Note: the PDK is modified. The flow below ran on IHP SG13G2 with a modified .lib file, in which the cells' delays, pin capacitances and power were randomly rescaled. The results are therefore not those of the original IHP SG13G2. The other PDK files (.lef, .gds, wire RC) are unchanged.

--- src/rtl/pool_reduce_unit.sv ---
// Windowed reduction unit: sums, maxes or averages WIN unsigned elements per window,
// or passes each element straight through in bypass mode, behind a one-deep output register.
module pool_reduce_unit #(
    parameter int DW  = 12,
    parameter int WIN = 9,
    parameter int OW  = 30
) (
    input  logic                         clk,
    input  logic                         reset,
    input  logic [1:0]                   ops,
    input  logic                         flush,
    input  logic                         in_valid,
    output logic                         in_ready,
    input  logic [DW-1:0]                in_data,
    output logic                         out_valid,
    input  logic                         out_ready,
    output logic [OW-1:0]                sum,
    output logic [$clog2(WIN+1)-1:0]     win_cnt
);

    localparam int CW = $clog2(WIN+1);
    localparam logic [CW-1:0] LAST_CNT = CW'(WIN - 1);
    localparam logic [OW-1:0] WIN_DIV  = OW'(WIN);

    typedef enum logic [1:0] {
        MODE_SUM    = 2'b00,
        MODE_MAX    = 2'b01,
        MODE_AVG    = 2'b10,
        MODE_BYPASS = 2'b11
    } mode_t;

    // The HOLD condition lives in out_valid so a pending result can overlap the next window.
    typedef enum logic {
        IDLE,
        ACC
    } state_t;

    state_t          state, stateNext;
    mode_t           modeReg, modeNext, effMode;
    logic [OW-1:0]   accReg, accNext, accCandidate, result, sumNext, inExt;
    logic [DW-1:0]   maxReg, maxNext, maxCandidate;
    logic [CW-1:0]   cntNext;
    logic            validNext, accept, firstElem, windowDone, produce;

    assign in_ready = (!out_valid || out_ready) && !flush;

    always_ff @(posedge clk or negedge reset) begin
        if (!reset) begin
            state     <= IDLE;
            modeReg   <= MODE_SUM;
            accReg    <= '0;
            maxReg    <= '0;
            win_cnt   <= '0;
            sum       <= '0;
            out_valid <= 1'b0;
        end else begin
            state     <= stateNext;
            modeReg   <= modeNext;
            accReg    <= accNext;
            maxReg    <= maxNext;
            win_cnt   <= cntNext;
            sum       <= sumNext;
            out_valid <= validNext;
        end
    end

    always_comb begin
        accept       = in_valid && in_ready;
        firstElem    = (state == IDLE);
        effMode      = firstElem ? mode_t'(ops) : modeReg;
        inExt        = OW'(in_data);
        accCandidate = firstElem ? inExt : accReg + inExt;
        maxCandidate = (firstElem || in_data > maxReg) ? in_data : maxReg;
        windowDone   = (effMode != MODE_BYPASS) && !firstElem && (win_cnt == LAST_CNT);
        produce      = accept && ((effMode == MODE_BYPASS) || windowDone);

        case (effMode)
            MODE_SUM: result = accCandidate;
            MODE_MAX: result = OW'(maxCandidate);
            MODE_AVG: result = accCandidate / WIN_DIV;
            default:  result = inExt;
        endcase

        stateNext = state;
        modeNext  = modeReg;
        accNext   = accReg;
        maxNext   = maxReg;
        cntNext   = win_cnt;
        sumNext   = sum;
        validNext = out_valid && !out_ready;

        if (flush) begin
            stateNext = IDLE;
            cntNext   = '0;
        end else if (accept) begin
            modeNext = effMode;
            accNext  = accCandidate;
            maxNext  = maxCandidate;
            if (effMode == MODE_BYPASS || windowDone) begin
                stateNext = IDLE;
                cntNext   = '0;
            end else begin
                stateNext = ACC;
                cntNext   = firstElem ? CW'(1) : win_cnt + CW'(1);
            end
        end

        if (produce) begin
            sumNext   = result;
            validNext = 1'b1;
        end
    end

endmodule

--- config.mk ---
export PLATFORM = ihp-sg13g2
export DESIGN_NAME = pool_reduce_unit
export DESIGN_NICKNAME = d
export VERILOG_FILES = /design/src/rtl/pool_reduce_unit.sv
export SDC_FILE = /design/constraint.sdc
export NUM_CORES = 1
export LEC_CHECK = 0
export ABC_AREA = 0
export BUFFER_PORTS_ARGS = -buffer_cell sg13g2_buf_2
export CAP_MARGIN = 40
export CORE_ASPECT_RATIO = 1.25
export CORE_MARGIN = 35
export CORE_UTILIZATION = 40
export DETAILED_ROUTE_END_ITERATION = 7
export GPL_TIMING_DRIVEN = 0
export LIB_FILES = /design/modified/sg13g2_stdcell_typ_1p20V_25C.lib
export PLACE_DENSITY = 0.56
export SYNTH_ARGS = -nofsm -noshare
export SYNTH_HDL_FRONTEND = slang
export SYNTH_SLANG_ARGS = --single-unit
--- constraint.sdc ---
create_clock -name clk -period 15.25 [get_ports clk]
set_input_delay 3.05 -clock clk [delete_from_list [all_inputs] [get_ports clk]]
set_output_delay 3.05 -clock clk [all_outputs]
set_load 0.03 [all_outputs]
--- ihp-sg13g2_excerpts/config.mk ---
# From ihp-sg13g2/config.mk (excerpt)
# A value set with ?= is a default, which the design's own settings replace.
export DONT_USE_CELLS += \
sg13g2_lgcp_1 \
sg13g2_sighold \
sg13g2_slgcp_1 \
sg13g2_dfrbp_2
export MIN_ROUTING_LAYER    ?= Metal2
export MAX_ROUTING_LAYER    ?= Metal5
--- ihp-sg13g2_excerpts/tech.lef ---
# From ihp-sg13g2/lef/sg13g2_tech.lef (excerpt)
LAYER Metal2
  TYPE ROUTING ;
  DIRECTION VERTICAL ;
  PITCH 0.48 ;
  WIDTH 0.20 ;
END Metal2
LAYER Metal3
  TYPE ROUTING ;
  DIRECTION HORIZONTAL ;
  PITCH 0.42 ;
  WIDTH 0.20 ;
END Metal3
LAYER Metal4
  TYPE ROUTING ;
  DIRECTION VERTICAL ;
  PITCH 0.48 ;
  WIDTH 0.20 ;
END Metal4
LAYER Metal5
  TYPE ROUTING ;
  DIRECTION HORIZONTAL ;
  PITCH 0.42 ;
  WIDTH 0.20 ;
END Metal5
# From ihp-sg13g2/lef/sg13g2_stdcell.lef (excerpt)
SITE CoreSite
  CLASS CORE ;
  SIZE 0.48 BY 3.78 ;
END CoreSite
--- ihp-sg13g2_excerpts/setRC.tcl ---
# From ihp-sg13g2/setRC.tcl (excerpt)
# kohm/um and pF/um, for estimates until the routed wires are extracted.
set_layer_rc -layer Metal2 -resistance 2.53519E-03 -capacitance 1.69121E-04
set_layer_rc -layer Metal3 -resistance 1.54329E-03 -capacitance 1.82832E-04
set_layer_rc -layer Metal4 -resistance 6.31424E-04 -capacitance 1.66454E-04
set_layer_rc -layer Metal5 -resistance 6.84051E-04 -capacitance 8.57431E-05
set_wire_rc -signal -resistance 2.07259E-03 -capacitance 1.73072E-04
set_wire_rc -clock -resistance 2.48603E-03 -capacitance 1.44812E-04
--- ihp-sg13g2_excerpts/modified/cells.lib ---
/* modified .lib (not the original values) */
/* Excerpt of the modified library that the flow read. Cells: for some kinds of gate, the type with
   the most total area after synthesis. It also covers part of the worst setup path after layout.
   Delay tables are given for some arcs of that path, cut to the rows and columns near its slews and
   loads. Where several tables fit an arc's edges, the slowest sets its delay; tables that set no
   delay on this path are left out. Further tables are examples, with their first few index points
   only. Everything else is left out. */
/* /design/modified/sg13g2_stdcell_typ_1p20V_25C.lib (modified) */
library (sg13g2_stdcell_typ_1p20V_25C) {
  delay_model : table_lookup;
  capacitive_load_unit (1,pf);
  leakage_power_unit : "1pW";
  time_unit : "1ns";
  voltage_unit : "1V";
  nom_voltage : 1.2;
  power_lut_template (POWER_7x7ds1) {
    variable_1 : input_transition_time;
    variable_2 : total_output_net_capacitance;
  }
  lu_table_template (TIMING_DELAY_7x7ds1) {
    variable_1 : input_net_transition;
    variable_2 : total_output_net_capacitance;
  }
  power_lut_template (passive_POWER_7x1ds1) {
    variable_1 : input_transition_time;
  }
  cell (sg13g2_a221oi_1) {
    area : 14.5152;
    cell_leakage_power : 203.634;
    pin (Y) {
      direction : "output";
      function : "!((A1*A2)+(B1*B2)+C1)";
      timing () {
        related_pin : "A2";
        timing_sense : negative_unate;
        timing_type : combinational;
        when : "(A1 * !B1 * !B2 * !C1)";
        cell_fall (TIMING_DELAY_7x7ds1) {
          index_1 ("0.0186, 0.0966");
          index_2 ("0.001, 0.0234, 0.039");
          values ( \
            "0.0557546, 0.156868, 0.223052", \
            "0.0892773, 0.194588, 0.261024" \
          );
        }
      }
    }
    pin (A1) {
      direction : "input";
      capacitance : 0.00382685;
    }
    pin (A2) {
      direction : "input";
      capacitance : 0.00387319;
    }
    pin (B1) {
      direction : "input";
      capacitance : 0.00377264;
    }
    pin (B2) {
      direction : "input";
      capacitance : 0.00389656;
    }
    pin (C1) {
      direction : "input";
      capacitance : 0.00368411;
    }
  }
  cell (sg13g2_and2_1) {
    area : 9.072;
    cell_leakage_power : 268.34;
    pin (X) {
      direction : "output";
      function : "(A*B)";
      timing () {
        related_pin : "A";
        timing_sense : positive_unate;
        timing_type : combinational;
        cell_rise (TIMING_DELAY_7x7ds1) {
          index_1 ("0.0186, 0.0966, 0.174");
          index_2 ("0.001, 0.0234");
          values ( \
            "0.0616567, 0.125626", \
            "0.0915931, 0.156468", \
            "0.111238, 0.176881" \
          );
        }
      }
    }
    pin (A) {
      direction : "input";
      capacitance : 0.00282224;
    }
    pin (B) {
      direction : "input";
      capacitance : 0.00281509;
    }
  }
  cell (sg13g2_buf_2) {
    area : 9.072;
    pin (X) {
      direction : "output";
      function : "A";
      timing () {
        related_pin : "A";
        timing_sense : positive_unate;
        timing_type : combinational;
        cell_rise (TIMING_DELAY_7x7ds1) {
          index_1 ("0.0186, 0.0966, 0.174, 0.3294, 0.6408");
          index_2 ("0.001, 0.0468");
          values ( \
            "0.0762529, 0.171635", \
            "0.127171, 0.224023", \
            "0.160117, 0.258983", \
            "0.207797, 0.312415", \
            "0.273274, 0.391339" \
          );
        }
      }
    }
    pin (A) {
      direction : "input";
      capacitance : 0.00272403;
    }
  }
  cell (sg13g2_buf_4) {
    area : 14.5152;
    cell_leakage_power : 698.323;
    pin (X) {
      direction : "output";
      function : "A";
    }
    pin (A) {
      direction : "input";
      capacitance : 0.00385024;
    }
  }
  cell (sg13g2_buf_8) {
    area : 23.5872;
    pin (X) {
      direction : "output";
      function : "A";
      timing () {
        related_pin : "A";
        timing_sense : positive_unate;
        timing_type : combinational;
        cell_rise (TIMING_DELAY_7x7ds1) {
          index_1 ("0.174, 0.3294, 0.6408, 1.263");
          index_2 ("0.001, 0.1872");
          values ( \
            "0.160855, 0.264188", \
            "0.209228, 0.31863", \
            "0.275922, 0.398321", \
            "0.366532, 0.512906" \
          );
        }
      }
    }
    pin (A) {
      direction : "input";
      capacitance : 0.00890841;
    }
  }
  cell (sg13g2_dfrbpq_1) {
    area : 48.9888;
    cell_leakage_power : 934.244;
    pin (Q) {
      direction : "output";
      function : "IQ";
      timing () {
        related_pin : "CLK";
        timing_sense : non_unate;
        timing_type : rising_edge;
        cell_rise (TIMING_DELAY_7x7ds1) {
          index_1 ("0.0186, 0.0966");
          index_2 ("0.001, 0.0234, 0.039");
          values ( \
            "0.161001, 0.228203, 0.272818", \
            "0.199699, 0.267493, 0.312228" \
          );
        }
      }
    }
    pin (CLK) {
      direction : "input";
      capacitance : 0.00318513;
      internal_power () {
        rise_power (passive_POWER_7x1ds1) {
          index_1 ("0.0186, 0.0966");
          values ( \
            "0.0156865, 0.0151379" \
          );
        }
      }
    }
    pin (D) {
      direction : "input";
      capacitance : 0.00163256;
    }
    pin (RESET_B) {
      direction : "input";
      capacitance : 0.00584966;
    }
    ff (IQ,IQN) {
      clear : "RESET_B'";
      clocked_on : "CLK";
      next_state : "D";
    }
  }
  cell (sg13g2_inv_1) {
    area : 5.4432;
    cell_leakage_power : 99.5451;
    pin (Y) {
      direction : "output";
      function : "!(A)";
      timing () {
        related_pin : "A";
        timing_sense : negative_unate;
        timing_type : combinational;
        cell_rise (TIMING_DELAY_7x7ds1) {
          index_1 ("0.0186, 0.0966");
          index_2 ("0.001, 0.0234");
          values ( \
            "0.0324922, 0.134137", \
            "0.0629368, 0.201259" \
          );
        }
      }
    }
    pin (A) {
      direction : "input";
      capacitance : 0.00358431;
    }
  }
  cell (sg13g2_mux2_1) {
    area : 18.144;
    cell_leakage_power : 416.313;
    pin (X) {
      direction : "output";
      function : "(!S*A0)+(S*A1)";
      timing () {
        related_pin : "A0";
        timing_sense : positive_unate;
        timing_type : combinational;
        cell_rise (TIMING_DELAY_7x7ds1) {
          index_1 ("0.0186, 0.0966, 0.174");
          index_2 ("0.001, 0.0234");
          values ( \
            "0.116644, 0.220909", \
            "0.169077, 0.273834", \
            "0.204757, 0.310833" \
          );
        }
      }
    }
    pin (A0) {
      direction : "input";
      capacitance : 0.00266933;
    }
    pin (A1) {
      direction : "input";
      capacitance : 0.00276923;
    }
    pin (S) {
      direction : "input";
      capacitance : 0.0048483;
    }
  }
  cell (sg13g2_nand2_1) {
    area : 7.2576;
    cell_leakage_power : 168.178;
    pin (Y) {
      direction : "output";
      function : "!(A*B)";
      internal_power () {
        related_pin : "B";
        rise_power (POWER_7x7ds1) {
          index_1 ("0.0186, 0.0966, 0.174");
          index_2 ("0.001, 0.0234, 0.039");
          values ( \
            "0.00186061, 0.00200133, 0.00197779", \
            "0.0017151, 0.00187149, 0.00187645", \
            "0.00182606, 0.00181267, 0.00184806" \
          );
        }
      }
    }
    pin (A) {
      direction : "input";
      capacitance : 0.00352083;
    }
    pin (B) {
      direction : "input";
      capacitance : 0.00363331;
    }
  }
  cell (sg13g2_nand3_1) {
    area : 9.072;
    pin (Y) {
      direction : "output";
      function : "!(A*B*C)";
      timing () {
        related_pin : "B";
        timing_sense : negative_unate;
        timing_type : combinational;
        cell_fall (TIMING_DELAY_7x7ds1) {
          index_1 ("0.0186, 0.0966, 0.174");
          index_2 ("0.001, 0.0234");
          values ( \
            "0.0586463, 0.207507", \
            "0.087231, 0.245372", \
            "0.106081, 0.280072" \
          );
        }
      }
    }
    pin (A) {
      direction : "input";
      capacitance : 0.00351332;
    }
    pin (B) {
      direction : "input";
      capacitance : 0.00367158;
    }
    pin (C) {
      direction : "input";
      capacitance : 0.00363459;
    }
  }
  cell (sg13g2_nor2_1) {
    area : 7.2576;
    cell_leakage_power : 173.31;
    pin (Y) {
      direction : "output";
      function : "!(A+B)";
    }
    pin (A) {
      direction : "input";
      capacitance : 0.00349678;
    }
    pin (B) {
      direction : "input";
      capacitance : 0.00335692;
    }
  }
  cell (sg13g2_nor4_2) {
    area : 21.7728;
    pin (Y) {
      direction : "output";
      function : "!(A+B+C+D)";
      timing () {
        related_pin : "B";
        timing_sense : negative_unate;
        timing_type : combinational;
        cell_fall (TIMING_DELAY_7x7ds1) {
          index_1 ("0.0186, 0.0966");
          index_2 ("0.001, 0.0468");
          values ( \
            "0.0276227, 0.0807365", \
            "0.0584455, 0.126764" \
          );
        }
      }
    }
    pin (A) {
      direction : "input";
      capacitance : 0.00662271;
    }
    pin (B) {
      direction : "input";
      capacitance : 0.00657473;
    }
    pin (C) {
      direction : "input";
      capacitance : 0.00652287;
    }
    pin (D) {
      direction : "input";
      capacitance : 0.00636407;
    }
  }
  cell (sg13g2_o21ai_1) {
    area : 9.072;
    cell_leakage_power : 206.423;
    pin (Y) {
      direction : "output";
      function : "!((A1+A2)*B1)";
      timing () {
        related_pin : "A2";
        timing_sense : negative_unate;
        timing_type : combinational;
        cell_fall (TIMING_DELAY_7x7ds1) {
          index_1 ("0.174, 0.3294, 0.6408");
          index_2 ("0.001, 0.0234");
          values ( \
            "0.112154, 0.294501", \
            "0.13455, 0.363871", \
            "0.157798, 0.468502" \
          );
        }
      }
      internal_power () {
        related_pin : "B1";
        rise_power (POWER_7x7ds1) {
          index_1 ("0.0186, 0.0966, 0.174");
          index_2 ("0.001, 0.0234");
          values ( \
            "0.00172614, 0.00224959", \
            "0.00156982, 0.00200902", \
            "0.00172095, 0.00186158" \
          );
        }
      }
    }
    pin (A1) {
      direction : "input";
      capacitance : 0.00438302;
    }
    pin (A2) {
      direction : "input";
      capacitance : 0.00434278;
    }
    pin (B1) {
      direction : "input";
      capacitance : 0.00417252;
    }
  }
  cell (sg13g2_or2_1) {
    area : 9.072;
    cell_leakage_power : 270.003;
    pin (X) {
      direction : "output";
      function : "(A+B)";
    }
    pin (A) {
      direction : "input";
      capacitance : 0.00246875;
    }
    pin (B) {
      direction : "input";
      capacitance : 0.00229712;
    }
  }
  cell (sg13g2_or2_2) {
    area : 10.8864;
    pin (X) {
      direction : "output";
      function : "(A+B)";
      timing () {
        related_pin : "A";
        timing_sense : positive_unate;
        timing_type : combinational;
        cell_fall (TIMING_DELAY_7x7ds1) {
          index_1 ("0.0186, 0.0966");
          index_2 ("0.001, 0.0468, 0.078");
          values ( \
            "0.133832, 0.22091, 0.262635", \
            "0.16786, 0.255518, 0.297619" \
          );
        }
      }
    }
    pin (A) {
      direction : "input";
      capacitance : 0.00245609;
    }
    pin (B) {
      direction : "input";
      capacitance : 0.00228363;
    }
  }
  cell (sg13g2_xnor2_1) {
    area : 14.5152;
    cell_leakage_power : 301.889;
    pin (Y) {
      direction : "output";
      function : "!(A^B)";
      timing () {
        related_pin : "A";
        timing_sense : non_unate;
        timing_type : combinational;
        cell_rise (TIMING_DELAY_7x7ds1) {
          index_1 ("0.0186, 0.0966");
          index_2 ("0.001, 0.0234");
          values ( \
            "0.084314, 0.288943", \
            "0.127004, 0.338804" \
          );
        }
      }
    }
    pin (A) {
      direction : "input";
      capacitance : 0.00539692;
    }
    pin (B) {
      direction : "input";
      capacitance : 0.00488478;
    }
  }
}
The following results are with the modified .lib, not the original.
== Use of the excerpt's cells after synthesis ==
{| class="wikitable"
|+ Cells by type
! cell type !! number !! area of all instances (sq um)
|-
| dfrbpq_1 || 80 || 3919.1
|-
| o21ai_1 || 160 || 1451.5
|-
| nand2_1 || 174 || 1262.8
|-
| a221oi_1 || 77 || 1117.7
|-
| mux2_1 || 53 || 961.6
|-
| buf_4 || 64 || 929.0
|-
| nor2_1 || 106 || 769.3
|-
| buf_2 || 68 || 616.9
|-
| buf_8 || 26 || 613.3
|-
| and2_1 || 58 || 526.2
|-
| xnor2_1 || 36 || 522.5
|-
| nand3_1 || 53 || 480.8
|-
| or2_1 || 28 || 254.0
|-
| inv_1 || 40 || 217.7
|-
| nor4_2 || 10 || 217.7
|-
| or2_2 || 1 || 10.9
|-
| types not in the excerpt (24) || 556 || 5853.5
|-
| all cells || 1590 || 19724.6
|}

== Cell delays on the worst setup path of the routed design ==
Extracted parasitics: loads include the wires, and delays are computed at the effective capacitance, not at the whole load.

* Kind: input port to flip-flop
* Arrival at the input port: 3.0500 ns

{| class="wikitable"
|+ Arcs
! cell type !! timing arc !! transitions !! wire delay to the input (ns) !! input transition (ns) !! fanout !! load capacitance (pF) !! cell delay (ns) !! arrival at the output (ns)
|-
| buf_8 || A->X || fall->fall || 0.0002 || 0.0003 || 3 || 0.0250 || 0.0852 || 3.1354
|-
| buf_8 || A->X || fall->fall || 0.0003 || 0.0324 || 8 || 0.0394 || 0.1128 || 3.2486
|-
| or2_2 || A->X || fall->fall || 0.0007 || 0.0403 || 1 || 0.0097 || 0.1598 || 3.4090
|-
| buf_8 || A->X || fall->fall || 0.0001 || 0.0467 || 3 || 0.0153 || 0.1108 || 3.5200
|-
| nand4_1 || D->Y || fall->rise || 0.0001 || 0.0302 || 1 || 0.0049 || 0.0560 || 3.5761
|-
| nand3_1 || B->Y || rise->fall || 0.0000 || 0.0584 || 2 || 0.0106 || 0.1388 || 3.7149
|-
| a221oi_1 || A1->Y || fall->rise || 0.0001 || 0.1233 || 1 || 0.0254 || 0.3667 || 4.0817
|-
| buf_8 || A->X || rise->rise || 0.0010 || 0.3747 || 3 || 0.0398 || 0.2420 || 4.3247
|-
| buf_16 || A->X || rise->rise || 0.0005 || 0.0639 || 3 || 0.0379 || 0.1157 || 4.4409
|-
| buf_16 || A->X || rise->rise || 0.0006 || 0.0341 || 8 || 0.0449 || 0.0980 || 4.5395
|-
| o21ai_1 || A1->Y || rise->fall || 0.0003 || 0.0343 || 2 || 0.0122 || 0.1495 || 4.6893
|-
| a221oi_1 || B2->Y || fall->rise || 0.0001 || 0.1312 || 1 || 0.0119 || 0.2473 || 4.9367
|-
| [50 not listed] || n/a || n/a || n/a || n/a || n/a || n/a || n/a || n/a
|-
| buf_1 || A->X || fall->fall || 0.0001 || 0.1195 || 1 || 0.0051 || 0.1385 || 13.5702
|-
| buf_2 || A->X || fall->fall || 0.0000 || 0.0390 || 2 || 0.0147 || 0.1210 || 13.6912
|-
| a221oi_1 || A2->Y || fall->rise || 0.0002 || 0.0475 || 1 || 0.0062 || 0.1781 || 13.8695
|-
| buf_2 || A->X || rise->rise || 0.0001 || 0.1746 || 4 || 0.0170 || 0.1947 || 14.0643
|-
| a221oi_1 || A2->Y || rise->fall || 0.0001 || 0.0677 || 2 || 0.0121 || 0.1281 || 14.1925
|-
| or4_1 || C->X || fall->fall || 0.0002 || 0.1349 || 5 || 0.0256 || 0.3285 || 14.5212
|-
| o21ai_1 || A2->Y || fall->rise || 0.0003 || 0.1227 || 1 || 0.0049 || 0.1849 || 14.7064
|-
| buf_2 || A->X || rise->rise || 0.0001 || 0.1437 || 3 || 0.0183 || 0.1841 || 14.8906
|-
| nor4_2 || B->Y || rise->fall || 0.0003 || 0.0695 || 1 || 0.0048 || 0.0530 || 14.9438
|-
| o21ai_1 || A2->Y || fall->rise || 0.0000 || 0.0550 || 2 || 0.0133 || 0.2390 || 15.1829
|-
| o21ai_1 || A2->Y || rise->fall || 0.0001 || 0.2483 || 1 || 0.0056 || 0.1648 || 15.3477
|-
| o21ai_1 || A2->Y || fall->rise || 0.0001 || 0.1022 || 1 || 0.0026 || 0.1502 || 15.4980
|}

* Arrival: 15.4980 ns
* Required time: 15.5495 ns
* Path slack: 0.0514 ns

The following results are with the modified .lib, not the original.
==> impl_results.md <==
- Reg-to-reg slack, setup: 2.56 ns
- Yosys top cell area share: 19.9%
- Commonest non-fill, non-tap cell in the layout: buf_1
- R2r endpoint: sum[1]
- Antenna Cells: 0
- WHS: 0.327 ns
- Port bufs: 42
- Layout Utilization: 48.7%
- Max Cap Viol: 0
- Vias post-DR: 12,900
- First-pass GRT wire length: just over 80,000 um
- Die H: 318 um
- Max-fanout violation count: 1
- RSZ-0062 raised after global routing: true
- Area Overhead vs Synth: 18.5%
- Initial antenna violation count: 1
- Maximum number of pins on one net before global-route repair: 17
- Setup slack at placement: -2.30 ns
- Metal4 WL: 4420 um
- CTS H-tree lvls: 4
- Worst Reg-to-Reg Cells: 73
- Total global routing overflow: 0
- Yosys warns: 1
- Maximum VDD drop: 2.57 mV
- F_max: about 0.066 GHz
- Finished Layout Cells: 1,892
- Number of fillers in the final layout: 3,022
- Worst skew pair latency: 0.44 ns
- Finish-stage setup viols: 0
- Starting density of the core: 41.1%
- Chip width: between 200 and 300 um
- Hold path start: sum[27]
- Synth Area per Inst: 12.4 sq um
- Largest stage delay, worst path: 0.37 ns
- Hold Path Cell Cnt: 1
- Num rows: 64
- Hpwl dp: 42,900 um
- Slew HR: 76.9%
- CP Launch Type: input port
- Failing checks: fanout limit
- Vias in the first global route: around 12,000
- CTS Sinks: 80
- Wire per inst: 29.6 um
- Antenna-violating nets left: 0
- Wire length on Metal2: just under 30,000 um
- Share of cells above drive strength 1: 17.9%
- Most common flop cell mapped by yosys: dfrbpq_1
- Synth top area cells: dfrbpq_1 (20%), o21ai_1 (7.4%), nand2_1 (6.4%)
- Clock transition at the registers of the reported paths: roughly 0.04 ns
- # DRC: 0
- Hold EP: sum[27]
- Leakage Power: roughly 3700 nW
- CP arrival: 15.50 ns
- IO Pins: 55
- Setup_tns: 0 ns
- Final Worst Setup Slack: 0.0514 ns
- DR iter-0 viols: between 900 and 1,000
- Die ar.: 0.0855 sq mm
- CTS root buffer: buf_8
- Endpoints failing hold: 0
- Post-Syn Nets: 1,609
- Crit share post-route: 99.7%
- Worst hold path type: reg -> reg
- Synth Instances: 1,590
- TritonCTS Buffers: 17
- Core Region: 0.0480 sq mm
- Period minus WS final: roughly 15 ns
- CP max-delay cell: a221oi_1
- Status: finished, violations left
- CTS tree: done
- Yosys cell types: 40
- Worst EP required: 15.55 ns
- Critical Path Fanout Max: 8
- DRT Pass-1 Iters: 5
- Critical Path Sink Type: flip-flop
- Max Slew Vio Count: 0
- PD cells: 71.3 mW/mm^2
- Sequential Area: 0.00392 sq mm
- Dpl cells: 1,711
- Total wire length: 56,000 um
- Crit path top cell by count: o21ai_1
- Tap Cells: 0
- Total track usage: slightly above 8%
- Area of the mapped netlist: 0.0197 sq mm
- Most frequent cells in the layout: buf_1 (299), nand2_1 (168), o21ai_1 (160)
- Reg-to-Reg Start: accReg[5]
- Setup CP Type: in -> reg
- Largest area contributor in the netlist: dfrbpq_1
- Worst-Margin Slew: a little under 0.6 ns
- Multi-input logic area: 0.0130 sq mm
- CTS max path bufs: 2
- Hold-fix buffers, CTS: 0
- Vias per inst: 6.80
- GP Congestion: ~0.47
- Routed wl Metal3: 22,300 um
- # nets final: 1,913
- Post-synthesis sequential area ratio: about a fifth
- Clock Skew: 0.00553 ns
- Yosys reg bits: 80
flip-flops by register name, indices dropped and copies added, names as in the netlist:
register and cells:
win_cnt 4, maxReg 12, out_valid 1, sum 30, accReg 30, state 1
modeReg 2
report_power, final:
part,internal [W],switching (W)
clock,0.000160,0.0000825
combinational,0.000449,0.000491
sequential,0.000468,0.0000129
synthesized netlist by cell type (all sizes together) (12+ instances only):
| library cell | count |
|---|---|
| nor2 | 111 |
| nor2b | 19 |
| nor4 | 30 |
| or2 | 29 |
| xor2 | 22 |
| nand3b | 12 |
| and3 | 20 |
| a221oi | 77 |
| and2 | 59 |
| nand2b | 35 |
| a21o | 68 |
| or4 | 17 |
| nor3 | 44 |
| nand2 | 182 |
| nand3 | 53 |
| inv | 40 |
| xnor2 | 36 |
| a21oi | 105 |
| or3 | 16 |
| mux2 | 53 |
| dfrbpq | 80 |
| nand4 | 25 |
| a22oi | 41 |
| buf | 246 |
| o21ai | 160 |
metal layers:
metal / up-vias / track usage, % / share of wire, %
Metal2: 6007 / 20.9 / 52
Metal4: 8 / 0.764 / 7.9
Metal3: 619 / 11.8 / 40
Metal1: 6232 / - / -
Metal5: - / 0 / 0.11
worst max-delay path, delay by kind of cell:
| kind | cells | cell delay (ns) |
|---|---|---|
| AO/OA/AOI/OAI | 28 | 5.45 |
| multiplexers | 2 | 0.67 |
| buffers and inverters | 27 | 3.95 |
| AND/OR/NAND/NOR | 17 | 2.37 |
per-stage QoR:
step                cell area, sq um  total power [W]
detailed placement             20700          0.00128
global placement               20100          0.00127
CTS                            22200          0.00158
global route                   23400          0.00175
finish                         23400          0.00167
floorplan                      19700          0.00112
area by class of cell:
cell class | count | area share, %
buffer | 213 | 10.9
clock buffer | 17 | 3.21
inverter | 40 | 0.932
multi-input combinational | 1224 | 55.6
sequential | 80 | 16.8
timing repair buffer | 318 | 12.6
kinds of logic (layout without fill, tap and decap cells):
logic type	after synthesis	after routing	share of synthesized area, %
AO/OA/AOI/OAI	451	451	24.7
buffers and inverters	286	588	15.5
XOR/XNOR	58	58	4.27
flip-flops	80	80	19.9
multiplexers	53	53	4.88
AND/OR/NAND/NOR	662	662	30.8
worst max-delay path by stage:
stage                           start  endpoint  slack (ns)  cells past startpoint
after floorplan            in_data[5]    sum[0]        1.09                     76
final                      in_data[5]    sum[1]        0.05                     74
after global routing       in_data[0]    sum[1]       -0.50                     75
after global placement     in_data[0]    sum[0]       -0.64                     76
after CTS                 in_data[11]    sum[1]       0.004                     80
after detailed placement   in_data[0]    sum[0]       -2.30                     80
what timing repair did:
action	in CTS	in global routing
resized for setup	47	87
setup endpoints to repair	6	6
pin swaps	44	121
hold endpoints to repair	0	0
setup buffers	82	121
Note: power is estimated with default switching activity, not from simulation.
